===== src/rtl/load_align_unit.sv =====
// load_align_unit: sequential load extractor with aligned DM reads.
// Optional LOAD_SPLIT_EN enables two-read merging of word-crossing loads.
module load_align_unit #(
    parameter int DATA_W = 32,
    parameter int ADDR_W = 32
) (
    input  logic              clk,
    input  logic              rst_n,
    input  logic              req_valid,
    output logic              req_ready,
    input  logic [ADDR_W-1:0] req_addr,
    input  logic [1:0]        req_size,
    input  logic              req_unsigned,
    output logic              mem_rd_en,
    output logic [ADDR_W-1:0] mem_addr,
    input  logic [DATA_W-1:0] mem_rdata,
    output logic              resp_valid,
    input  logic              resp_ready,
    output logic [DATA_W-1:0] resp_data,
    output logic              resp_err
);

    localparam int BYTES = DATA_W / 8;
    localparam int OFF_W = $clog2(BYTES);

    typedef enum logic [2:0] {
        IDLE,
        ISSUE0,
        CAP0,
        RESP
`ifdef LOAD_SPLIT_EN
        , CAP1
`endif
    } state_t;

    state_t state;
    state_t state_nx;

    logic [ADDR_W-1:0] addr_q;
    logic [1:0]        size_q;
    logic              uns_q;
`ifdef LOAD_SPLIT_EN
    logic [DATA_W-1:0] lo_q;
    logic              split_q;
`endif

    logic [4:0]        req_nb;
    logic [4:0]        req_end;
    logic              req_illegal;
    logic              req_split;
    logic              req_fail;
    logic              accept;
    logic              load_done;

    logic [ADDR_W-1:0]   aligned;
    logic [2*DATA_W-1:0] wide;
    logic [DATA_W-1:0]   kept;
    logic [DATA_W-1:0]   mask;
    logic [DATA_W-1:0]   topbit;
    logic [DATA_W-1:0]   result;
    logic [6:0]          nbits;
    logic                sign;

    assign accept    = req_valid && req_ready;
    assign req_ready = rst_n && (state == IDLE);
    assign resp_valid = (state == RESP);
    assign aligned   = {addr_q[ADDR_W-1:OFF_W], {OFF_W{1'b0}}};

    // Classify the incoming request: illegal size, word crossing.
    always_comb begin
        req_nb      = 5'd1 << req_size;
        req_end     = 5'(req_addr[OFF_W-1:0]) + req_nb;
        req_illegal = req_nb > 5'(BYTES);
        req_split   = req_end > 5'(BYTES);
`ifdef LOAD_SPLIT_EN
        req_fail    = req_illegal;
`else
        req_fail    = req_illegal || req_split;
`endif
    end

    // State register.
    always_ff @(posedge clk or negedge rst_n) begin
        if (!rst_n) begin
            state <= IDLE;
        end else begin
            state <= state_nx;
        end
    end

    // Next state and state-decoded memory strobes.
    always_comb begin
        state_nx  = state;
        mem_rd_en = 1'b0;
        mem_addr  = '0;
        load_done = 1'b0;
        unique case (state)
            IDLE: begin
                if (accept) begin
                    state_nx = req_fail ? RESP : ISSUE0;
                end
            end
            ISSUE0: begin
                mem_rd_en = 1'b1;
                mem_addr  = aligned;
                state_nx  = CAP0;
            end
            CAP0: begin
`ifdef LOAD_SPLIT_EN
                if (split_q) begin
                    mem_rd_en = 1'b1;
                    mem_addr  = aligned + ADDR_W'(BYTES);
                    state_nx  = CAP1;
                end else begin
                    load_done = 1'b1;
                    state_nx  = RESP;
                end
`else
                load_done = 1'b1;
                state_nx  = RESP;
`endif
            end
`ifdef LOAD_SPLIT_EN
            CAP1: begin
                load_done = 1'b1;
                state_nx  = RESP;
            end
`endif
            RESP: begin
                if (resp_ready) begin
                    state_nx = IDLE;
                end
            end
            default: begin
                state_nx = IDLE;
            end
        endcase
    end

    // Merge, shift to the addressed byte, then extend.
    always_comb begin
`ifdef LOAD_SPLIT_EN
        if (state == CAP1) begin
            wide = {mem_rdata, lo_q};
        end else begin
            wide = {{DATA_W{1'b0}}, mem_rdata};
        end
`else
        wide = {{DATA_W{1'b0}}, mem_rdata};
`endif
        kept   = DATA_W'(wide >> {addr_q[OFF_W-1:0], 3'b000});
        nbits  = 7'd8 << size_q;
        topbit = kept >> (nbits - 7'd1);
        sign   = topbit[0] && !uns_q;
        mask   = '0;
        result = kept;
        if (nbits < 7'(DATA_W)) begin
            mask   = ~({DATA_W{1'b1}} << nbits);
            result = (kept & mask) | (sign ? ~mask : '0);
        end
    end

    // Request capture and registered response.
    always_ff @(posedge clk or negedge rst_n) begin
        if (!rst_n) begin
            addr_q    <= '0;
            size_q    <= '0;
            uns_q     <= 1'b0;
            resp_data <= '0;
            resp_err  <= 1'b0;
`ifdef LOAD_SPLIT_EN
            lo_q      <= '0;
            split_q   <= 1'b0;
`endif
        end else begin
            if (accept) begin
                addr_q <= req_addr;
                size_q <= req_size;
                uns_q  <= req_unsigned;
`ifdef LOAD_SPLIT_EN
                split_q <= req_split;
`endif
                if (req_fail) begin
                    resp_data <= '0;
                    resp_err  <= 1'b1;
                end
            end
`ifdef LOAD_SPLIT_EN
            if (state == CAP0) begin
                lo_q <= mem_rdata;
            end
`endif
            if (load_done) begin
                resp_data <= result;
                resp_err  <= 1'b0;
            end
        end
    end

endmodule


===== config.mk =====
export PLATFORM = asap7
export DESIGN_NAME = load_align_unit
export DESIGN_NICKNAME = d
export VERILOG_FILES = /design/src/rtl/load_align_unit.sv
export SDC_FILE = /design/constraint.sdc
export NUM_CORES = 1
export LEC_CHECK = 0
export ABC_AREA = 1
export BUFFER_PORTS_ARGS = -buffer_cell BUFx2_ASAP7_75t_R
export CAP_MARGIN = 25
export CELL_PAD_IN_SITES_DETAIL_PLACEMENT = 0
export CELL_PAD_IN_SITES_GLOBAL_PLACEMENT = 1
export CORE_MARGIN = 1
export CORE_UTILIZATION = 43
export CORNER = WC
export CTS_CLUSTER_SIZE = 25
export DETAILED_ROUTE_END_ITERATION = 8
export PLACE_DENSITY = 0.81
export SLEW_MARGIN = 15
export SYNTH_ARGS = -nofsm -noshare
export SYNTH_HDL_FRONTEND = slang
export SYNTH_SLANG_ARGS = --single-unit

===== constraint.sdc =====
# times in ps, capacitances in fF
create_clock -name clk -period 700 [get_ports clk]
set_clock_uncertainty 10 [all_clocks]
set_input_delay 35 -clock clk [delete_from_list [all_inputs] [get_ports clk]]
set_output_delay 35 -clock clk [all_outputs]
set_load 0.5 [all_outputs]

==> flow_metrics.tcl, run 1 <==
set metrics [dict create \
    crit_top_cell "BUFx2" \
    grt-ovfl-total 0 \
    tightest_slew_ps 231.2 \
    cts_max_level 3 \
    synth_area_leaders "DFFASRHQNx1 42%, AND3x1 9.0%, AO21x1 6.7%" \
    vias 5270 \
    worstPathArrival_ps 535 \
    fmax_mhz 1726 \
    fp.dieH_um 14.19 \
    finalSetupTns_ps 0 \
    area_delta_synth_final_pct 30.43 \
    cts_tree "done" \
    ctsHoldBuffers 49 \
    netlist_top_cells_count "75 x INVx1, 70 x DFFASRHQNx1, 66 x AND3x1, 49 x AO21x1, 45 x NOR2x1" \
    ant_nets 0 \
    ys_types 28 \
    design.portCount 139 \
    synth-seq-area-share_pct 41.54 \
    rsz0062_at_grt "false" \
    synth-main-ff-cell "DFFASRHQNx1" \
    cts_buffer_depth 2 \
    crit_chain "BUFx2 > AND3x1 > BUFx2 > BUFx2" \
    synth_cells 488 \
    drtIter0Drc 114 \
    core_area_um2 144.3 \
    dr.pass1.iters 4 \
    hpwlAfterDp_mm 1.103 \
    drive_gt1_share_pct 36.45 \
    routabilityCongestion 0.5733 \
    grt_max_degree 71 \
    nFillCells 802 \
    seq_power_share_pct 30.1 \
    rr_worst_depth 9 \
    fp.dieW_um 14.19 \
    initial_core_util_pct 44.25 \
    clock-sinks 70 \
    vias_per_cell 6.296 \
    row_count 44 \
    seqCellArea_um2 26.54 \
    clockRootBuffer "BUFx4" \
    finalNetCount 815 \
    end_kind "output port" \
    rrSetupSlack_ps 153 \
    grt_pass1_wl_mm 2.363 \
    drv_cap 0 \
    multi_input_area_um2 30.17 \
    fin_crit_sh_pct 82.79 \
    min_to "resp_data[0]" \
    drc 0 \
    wire_per_inst_um 1.800 \
    crit_required_ps 655 \
    place_area_um2 76.79 \
    synth_top_area_share_pct 41.54 \
    stdcell_area_um2 83.31 \
    min_from "mem_rdata[8]" \
    yosysWarnings 1 \
    portBuffers 136 \
    status "complete, no violations" \
    hold_path_class "input pin to register" \
    power_switching_w 0.0002404 \
    postCtsSetupRepairBufs 0 \
    worst_ir_drop_vdd_v 0.002119 \
    synth_seq_cells 70 \
    relSlewSlack_pct 27.74 \
    p_comb_share_pct 57.8 \
    track_usage_pct 9.340 \
    worst-path-max-fanout 33 \
    grt_pass1_vias 4864 \
    yosys.area.top_type "DFFASRHQNx1" \
    critPathSlowestCell "BUFx2" \
    yosysMostFrequentCell "INVx1" \
    setup_violations 0 \
    antenna_cells 0 \
    r2r_start "addr_q[1]" \
    clockPowerShare_pct 12.1 \
    cts_made_buffers 9 \
    hold_viol 0 \
    start_kind "register" \
    critical_path_class "register to output port" \
    wl_mm 1.507 \
    p_leak_nw 812.2 \
    cts.clk_slew.worst_paths_ps 34 \
    synth.avg_cell_area_um2 0.1309 \
    clk_latency_ps 91 \
    slew_violations 0 \
    cts_resized 0 \
    power_density_nw_per_um2 6673 \
    async_flop_share_pct 100.0 \
    switching_share_pct 43.24 \
    p_int_w 0.0003148 \
    syn-cell-area_um2 63.88 \
    finalCriticalPeriod_ps 579.5 \
    critPathMaxStageDelay_ps 103 \
    die-area_um2 201.3 \
    r2r-end "resp_data[28]" \
    hold_depth 4 \
]
through the flow:
step,std cells,util (%),hold slack [ps],total power [W],worst slack (ps)
CTS,822,56.96,0.01696,0.0005573,122.4
global route,837,57.72,0.08928,0.0005807,100.4
floorplan,558,-,-3.248,0.0004376,254.4
finish,837,57.72,4.334,0.0005560,120.5
global placement,757,53.20,46.36,0.0004825,170.0
detailed placement,757,53.20,46.34,0.0004857,160.2
kinds of logic after synthesis:
group	after synthesis	share of synthesized area (%)
other	2	0.1370
AND/OR/NAND/NOR	175	26.16
buffers and inverters	115	11.09
AO/OA/AOI/OAI	126	21.07
flip-flops	70	41.54
power by group through the flow:
stage	registers (W)	logic (W)	clock network, W
after floorplan	0.000165	0.000273	0
after global placement	0.000169	0.000313	0
after detailed placement	0.000170	0.000316	0
after CTS	0.000167	0.000322	0.0000684
after global routing	0.000169	0.000340	0.0000718
final	0.000167	0.000321	0.0000675
registers in the layout, indices dropped and copies added (netlist names):
signal     flops
resp_err       1
size_q         2
state          2
resp_data     32
addr_q        32
uns_q          1
worst max-delay path by stage:
stage                         start             to  slack (ps)
after floorplan           addr_q[1]  resp_data[24]         254
after global placement     state[0]  resp_data[20]         170
after detailed placement   state[0]  resp_data[16]         160
after CTS                  state[1]      req_ready         122
after global routing       state[1]      req_ready         100
final                      state[1]      req_ready         120
layout make-up:
type	count	share of cell area, %
Clock buffer	14	2.030
Clock inverter	2	0.1925
Inverter	78	4.183
Multi-Input combinational cell	301	36.21
Sequential cell	70	31.85
Tap cell	88	3.080
Tie cell	72	3.780
Timing Repair Buffer	212	18.67
metal layers:
layer	wire [µm]	track usage [%]	vias up
M1	-	-	2001
M2	538	20.06	2850
M3	723	18.38	342
M4	168	3.709	77
M5	76	3.744	0
M6	0	0	0
M7	0	0	-
layout by cell type (no fill, tap or decap):
master         n
OA211x2        2
OA21x2         5
OAI21x1       34
AND2x2        11
INVx1         75
TIELOx1        2
NOR2x2         1
BUFx4          9
AOI21x1       27
INVx3          1
NOR2x1        45
INVx2          2
BUFx5          1
BUFx8          4
DFFASRHQNx1   70
AND2x4         2
AND3x1        66
NAND2x2       21
NAND2x1       28
TIEHIx1       70
AO21x1        49
OR3x1          1
BUFx2        208
AO221x1        7
BUFx3          4
OAI22x1        1
INVx4          2
AOI22x1        1
critical path: cells and delay by family, from the launching register on:
family / cells / cell delay (ps)
and+or+nand+nor: 1 / 66
buffers and inverters: 3 / 261
DFF: 1 / 98
(Power assumes the default switching activity.)
==> run 2, diff against run 1 <==
--- a/config.mk
+++ b/config.mk
@@ -5,17 +5,17 @@
 export SDC_FILE = /design/constraint.sdc
 export NUM_CORES = 1
 export LEC_CHECK = 0
-export ABC_AREA = 1
+export ABC_AREA = 0
 export BUFFER_PORTS_ARGS = -buffer_cell BUFx2_ASAP7_75t_R
 export CAP_MARGIN = 25
 export CELL_PAD_IN_SITES_DETAIL_PLACEMENT = 0
 export CELL_PAD_IN_SITES_GLOBAL_PLACEMENT = 1
 export CORE_MARGIN = 1
-export CORE_UTILIZATION = 43
+export CORE_UTILIZATION = 37
 export CORNER = WC
 export CTS_CLUSTER_SIZE = 25
 export DETAILED_ROUTE_END_ITERATION = 8
-export PLACE_DENSITY = 0.81
+export PLACE_DENSITY = 0.75
 export SLEW_MARGIN = 15
 export SYNTH_ARGS = -nofsm -noshare
 export SYNTH_HDL_FRONTEND = slang
==> constraint.sdc (replaced) <==
# times in ps, capacitances in fF
create_clock -name clk -period 470 [get_ports clk]
set_clock_uncertainty 10 [all_clocks]
set_input_delay 23.5 -clock clk [delete_from_list [all_inputs] [get_ports clk]]
set_output_delay 23.5 -clock clk [all_outputs]
set_load 0.5 [all_outputs]
==> run 2 against run 1 <==
Compared with the run above:
- utilization is 4.1 points lower
- combinational power is 55% higher
- via count is 0.53% higher
- register-to-register slack worse by 130 ps
- wire length is 4.6% higher
- flip-flop and latch count stayed put
- largest cell class unchanged
- highest routed layer unchanged
==> flow_metrics.tcl, run 2 <==
set metrics [dict create \
    critPathBufInv 4 \
    worst-path-max-fanout 31 \
    final_common_cell "BUFx2" \
    vias_per_cell 6.218 \
    vias 5298 \
    portBuffers 136 \
    crit_required_ps 437 \
    cts_made_buffers 9 \
    critPathMaxStageDelay_ps 90 \
    synth_area_leaders "DFFASRHQNx1 45%, AO21x1 14%, NOR2x1 9.8%" \
    cts_max_level 3 \
    antenna_cells 0 \
    rrSetupSlack_ps 26 \
    grt_pass1_vias 5064 \
    initial_core_util_pct 37.76 \
    finalSetupTns_ps 0 \
    min_from "resp_ready" \
    status "complete, no violations" \
    layout_common_cells "264 x BUFx2, 93 x AO21x1, 70 x DFFASRHQNx1, 70 x TIEHIx1, 66 x NOR2x1" \
    slew_violations 0 \
    drv_cap 0 \
    cts.clk_slew.worst_paths_ps 35 \
    worst_ir_drop_vdd_v 0.002422 \
    largestRegisters "addr_q x32, resp_data x32" \
    r2r-end "resp_data[10]" \
    critPathTopFamily "buffers and inverters" \
    drive_gt1_share_pct 44.34 \
    rr_worst_depth 5 \
    fin_ws_ps 20.78 \
    fp.dieH_um 14.60 \
    stdcell_area_um2 83.40 \
    synth_top_area_share_pct 45.16 \
    async_flop_share_pct 100.0 \
    tightest_slew_ps 193.1 \
    ys_types 27 \
    cts_buffer_depth 2 \
    total_power_w 0.0008755 \
    yosysWarnings 1 \
    syn-cell-area_um2 58.76 \
    grt_pass1_wl_mm 2.483 \
    design.portCount 139 \
    postCtsSetupRepairBufs 0 \
    dr.pass1.iters 3 \
    critical_path_class "register to output port" \
    crit_chain "BUFx2 > INVx1 > NAND2x1 > BUFx6f > NOR2x1 > BUFx2" \
    drtIter0Drc 98 \
    relSlewSlack_pct 39.66 \
    finalCriticalPeriod_ps 449.2 \
    netlist_top_cells_count "93 x AO21x1, 70 x DFFASRHQNx1, 66 x NOR2x1, 42 x INVx1, 28 x BUFx2" \
    synth.avg_cell_area_um2 0.1329 \
    hpwlAfterDp_mm 1.082 \
    rsz0062_at_grt "false" \
    core_area_um2 155.6 \
    synth_seq_cells 70 \
    min_to "state[1]" \
    post-place-ws_ps 35.26 \
    grt_max_degree 68 \
    nFillCells 858 \
    routabilityCongestion 0.5468 \
    synth-main-ff-cell "DFFASRHQNx1" \
    power_density_nw_per_um2 10500 \
    track_usage_pct 9.163 \
    critPathSlowestCell "DFFASRHQNx1" \
    end_kind "output port" \
    hold_path_class "input pin to register" \
    grt-ovfl-total 0 \
    die-area_um2 213.2 \
    fmax_mhz 2226 \
    r2r_start "addr_q[1]" \
    row_count 46 \
    clockRootBuffer "BUFx4" \
    hold_depth 5 \
    clk_latency_ps 93 \
    clock-sinks 70 \
    worstPathArrival_ps 416 \
    synth_cells 442 \
    hold_viol 0 \
    p_leak_nw 855.6 \
    start_kind "register" \
    setup_violations 0 \
    place_area_um2 72.80 \
    drc 0 \
    fin_crit_sh_pct 95.58 \
    crit_top_cell "BUFx2" \
    area_delta_synth_final_pct 41.94 \
    fp.dieW_um 14.60 \
    yosysMostFrequentCell "AO21x1" \
    wl_mm 1.577 \
    finalNetCount 827 \
    yosys.area.top_type "DFFASRHQNx1" \
    ant_nets 0 \
    wire_per_inst_um 1.851 \
    cts_tree "done" \
    synth-seq-area-share_pct 45.16 \
]
## run 2: changes by cell type in the layout (fill, tap and decap cells not counted), moves of 21 or more
cell     change
BUFx2       +56
AND3x1      -45
AO21x1      +44
INVx1       -34
OAI21x1     -34
AOI21x1     -26
NAND2x2     -21
NOR2x1      +21
## run 2: layout make-up
type	instances	area [µm²]	area share (%)
tie	72	3.149	3.776
clock buffer	13	1.677	2.010
sequential	70	26.54	31.82
tap	92	2.683	3.217
clock inverter	2	0.1458	0.1748
timing repair buffer	269	19.86	23.81
multi-input combinational	292	27.50	32.97
inverter	42	1.852	2.220
## run 2: per-layer routing
| metal | wire (µm) | global-route usage, % | vias to the layer above |
|---|---|---|---|
| M2 | 569 | 19.08 | 2890 |
| M7 | 0 | 0 | - |
| M5 | 51 | 2.903 | 0 |
| M3 | 780 | 18.81 | 318 |
| M1 | - | - | 2027 |
| M4 | 176 | 3.907 | 63 |
| M6 | 0 | 0 | 0 |
## run 2: cell families (layout without fill, tap and decap cells)
logic type / after synthesis / count (layout) / share of synthesized area [%]
AO/OA/AOI/OAI: 136 / 136 / 23.33
buffers and inverters: 78 / 326 / 7.891
AND/OR/NAND/NOR: 156 / 156 / 23.47
other: 2 / 72 / 0.1489
flip-flops: 70 / 70 / 45.16
## run 2: stage by stage
stage / hold WS, ps / instances / utilization, %
2_1_floorplan: -14.75 / 512 / -
3_3_place_gp: 9.693 / 717 / 46.79
3_5_place_dp: 9.954 / 717 / 46.79
4_1_cts: 3.145 / 852 / 53.58
5_1_grt: 0.1855 / 852 / 53.60
6_report: 5.995 / 852 / 53.60
## run 2: worst min-delay path, stage by stage
cell and delay (ps):
BUFx2 19, BUFx2 23, BUFx2 24, NAND2x1 11, OA21x2 35
## run 2: power breakdown
group	switching [W]	leakage (nW)	internal (W)
clock	0.0000494	32.1	0.0000533
combinational	0.000227	665	0.000269
sequential	0.0000498	158	0.000226
total	0.000326	856	0.000548
## run 2: how the worst max path moves through the flow
stage | startpoint | to | slack [ps] | cells after the start
5_1_grt | state[0] | mem_addr[6] | 2 | 6
3_5_place_dp | addr_q[1] | resp_data[9] | 35 | 5
6_report | state[0] | mem_addr[6] | 21 | 6
4_1_cts | state[0] | mem_addr[7] | 13 | 6
3_3_place_gp | addr_q[1] | resp_data[8] | 43 | 5
2_1_floorplan | state[0] | resp_data[27] | 39 | 8
## run 2: timing repair
item / in CTS / in global routing
hold buffers: 120 / 0
gates resized for setup: 0 / 1
endpoints found under the setup margin: 0 / 25
hold endpoints to repair: 83 / 0
==> run 3, diff against run 2 <==
--- a/config.mk
+++ b/config.mk
@@ -5,17 +5,17 @@
 export SDC_FILE = /design/constraint.sdc
 export NUM_CORES = 1
 export LEC_CHECK = 0
-export ABC_AREA = 0
+export ABC_AREA = 1
 export BUFFER_PORTS_ARGS = -buffer_cell BUFx2_ASAP7_75t_R
 export CAP_MARGIN = 25
 export CELL_PAD_IN_SITES_DETAIL_PLACEMENT = 0
 export CELL_PAD_IN_SITES_GLOBAL_PLACEMENT = 1
 export CORE_MARGIN = 1
-export CORE_UTILIZATION = 37
+export CORE_UTILIZATION = 38
 export CORNER = WC
 export CTS_CLUSTER_SIZE = 25
 export DETAILED_ROUTE_END_ITERATION = 8
-export PLACE_DENSITY = 0.75
+export PLACE_DENSITY = 0.86
 export SLEW_MARGIN = 15
 export SYNTH_ARGS = -nofsm -noshare
 export SYNTH_HDL_FRONTEND = slang
==> run 3 against run 2 <==
Compared with the run above:
- setup slack got worse by 0.41 ps
- register-to-register slack got worse by 5 ps
- fmax about the same
- die area increased by 5.0%
- cell count increased by 4.5%
- critical path depth increased by 2
- non-clock buffer count decreased by 10
- wire length increased by 0.95%
- worst hold slack got worse by 3.4 ps
- total power decreased by 2.5%
- global-route usage decreased by 0.47 points
- count of clock-buffer cells in the layout increased by 1
- largest cell class unchanged
- highest routed layer unchanged
==> flow_metrics.tcl, run 3 (synthesis gave the netlist of run 1 again) <==
set metrics [dict create \
    relSlewSlack_pct 26.49 \
    post-place-ws_ps 38.20 \
    fp.dieW_um 14.97 \
    track_usage_pct 8.691 \
    finalSetupTns_ps 0 \
    fin_ws_ps 20.37 \
    portBuffers 136 \
    min_from "mem_rdata[14]" \
    dr.pass1.iters 4 \
    start_kind "register" \
    wl_m2_um 557 \
    vias_per_cell 6.004 \
    status "complete, no violations" \
    drtIter0Drc 75 \
    routabilityCongestion 0.5655 \
    rrSetupSlack_ps 20 \
    vias 5344 \
    end_kind "register" \
    cts_buffer_depth 2 \
    rsz0062_at_grt "false" \
    antenna_cells 0 \
    worst_ir_drop_vdd_v 0.002775 \
    hpwlAfterDp_mm 1.165 \
    fin_crit_sh_pct 95.67 \
    layout_common_cells "249 x BUFx2, 75 x INVx1, 70 x DFFASRHQNx1, 70 x TIEHIx1, 66 x AND3x1" \
    worstPathArrival_ps 496 \
    largestRegisters "addr_q x32, resp_data x32" \
    wl_m3_um 761 \
    dr_wl_m4_um 197 \
    drc 0 \
    core_area_um2 163.8 \
    crit_required_ps 517 \
    min_to "resp_data[14]" \
    cts_tree "done" \
    cts_max_level 3 \
    grt_pass1_vias 5212 \
    clockRootBuffer "BUFx4" \
    total_power_w 0.0008531 \
    drive_gt1_share_pct 40.20 \
    clock-sinks 70 \
    grt_pass1_wl_mm 2.508 \
    fmax_mhz 2224 \
    tightest_slew_ps 235.2 \
    area_delta_synth_final_pct 36.50 \
    hold_path_class "input pin to register" \
    p_leak_nw 871.3 \
    setup_violations 0 \
    initial_core_util_pct 39.00 \
    finalNetCount 862 \
    ant_nets 0 \
    hold_ws_ps 2.624 \
    hold_depth 6 \
    cts.clk_slew.worst_paths_ps 33 \
    r2r-end "resp_data[14]" \
    hold_viol 0 \
    row_count 47 \
    clk_latency_ps 92 \
    drv_cap 0 \
    die-area_um2 224.0 \
    slew_violations 0 \
    grt_max_degree 71 \
    rr_worst_depth 8 \
    design.portCount 139 \
    wl_mm 1.592 \
    final_common_cell "BUFx2" \
    power_density_nw_per_um2 9785 \
    worst-path-max-fanout 12 \
    fp.dieH_um 14.97 \
    cts_made_buffers 9 \
    finalCriticalPeriod_ps 449.6 \
    r2r_start "state[1]" \
    critical_path_class "register to register" \
    wire_per_inst_um 1.789 \
    grt-ovfl-total 0 \
]
run 3: layer usage:
layer	vias to the layer above	share of wire (%)	track usage (%)
M3	330	48	17.00
M2	2854	35	18.34
M7	-	0	0
M1	2095	-	-
M4	65	12	4.159
M6	0	0	0
M5	0	4.7	3.199
run 3: worst max path at each step:
stage,from,endpoint,slack (ps),cells past startpoint
after floorplan,addr_q[1],resp_data[24],24,9
after detailed placement,addr_q[0],resp_data[14],38,7
final,state[1],resp_data[14],20,8
after CTS,addr_q[0],resp_data[3],17,6
after global routing,state[0],mem_addr[30],1,5
after global placement,addr_q[0],resp_data[16],46,6
run 3: area by class of cell:
| cell class | count | area, µm² |
|---|---|---|
| tap | 94 | 2.741 |
| timing repair buffer | 259 | 19.32 |
| clock inverter | 2 | 0.1458 |
| tie | 72 | 3.149 |
| inverter | 78 | 3.485 |
| sequential | 70 | 26.54 |
| multi-input combinational | 301 | 30.17 |
| clock buffer | 14 | 1.648 |
| fill | 865 | 76.59 |
run 3: timing repair:
action                                  in CTS  in global routing
gates resized for setup                      0                  0
endpoints found under the setup margin       0                  1
hold endpoints to repair                   126                  2
hold buffers                                99                  2
setup buffers                                0                  2
run 3: metrics by stage:
stage	std cells	cell area (µm²)	util (%)
detailed placement	771	77.87	47.55
global route	890	87.19	53.24
floorplan	558	66.94	-
CTS	886	86.88	53.05
global placement	771	77.87	47.55
finish	890	87.19	53.24
run 3: report_power, final:
group	switching (W)	internal [W]
Combinational	0.000290	0.000218
Clock	0.0000483	0.0000509
Sequential	0.0000268	0.000219
Total	0.000365	0.000487
run 3: critical path: stages (launching register included):
cell         delay [ps]
DFFASRHQNx1         110
AND2x2               49
AND3x1               27
BUFx2                33
NAND2x2              25
AND2x4               63
BUFx5                64
NAND2x2              20
OAI21x1              13
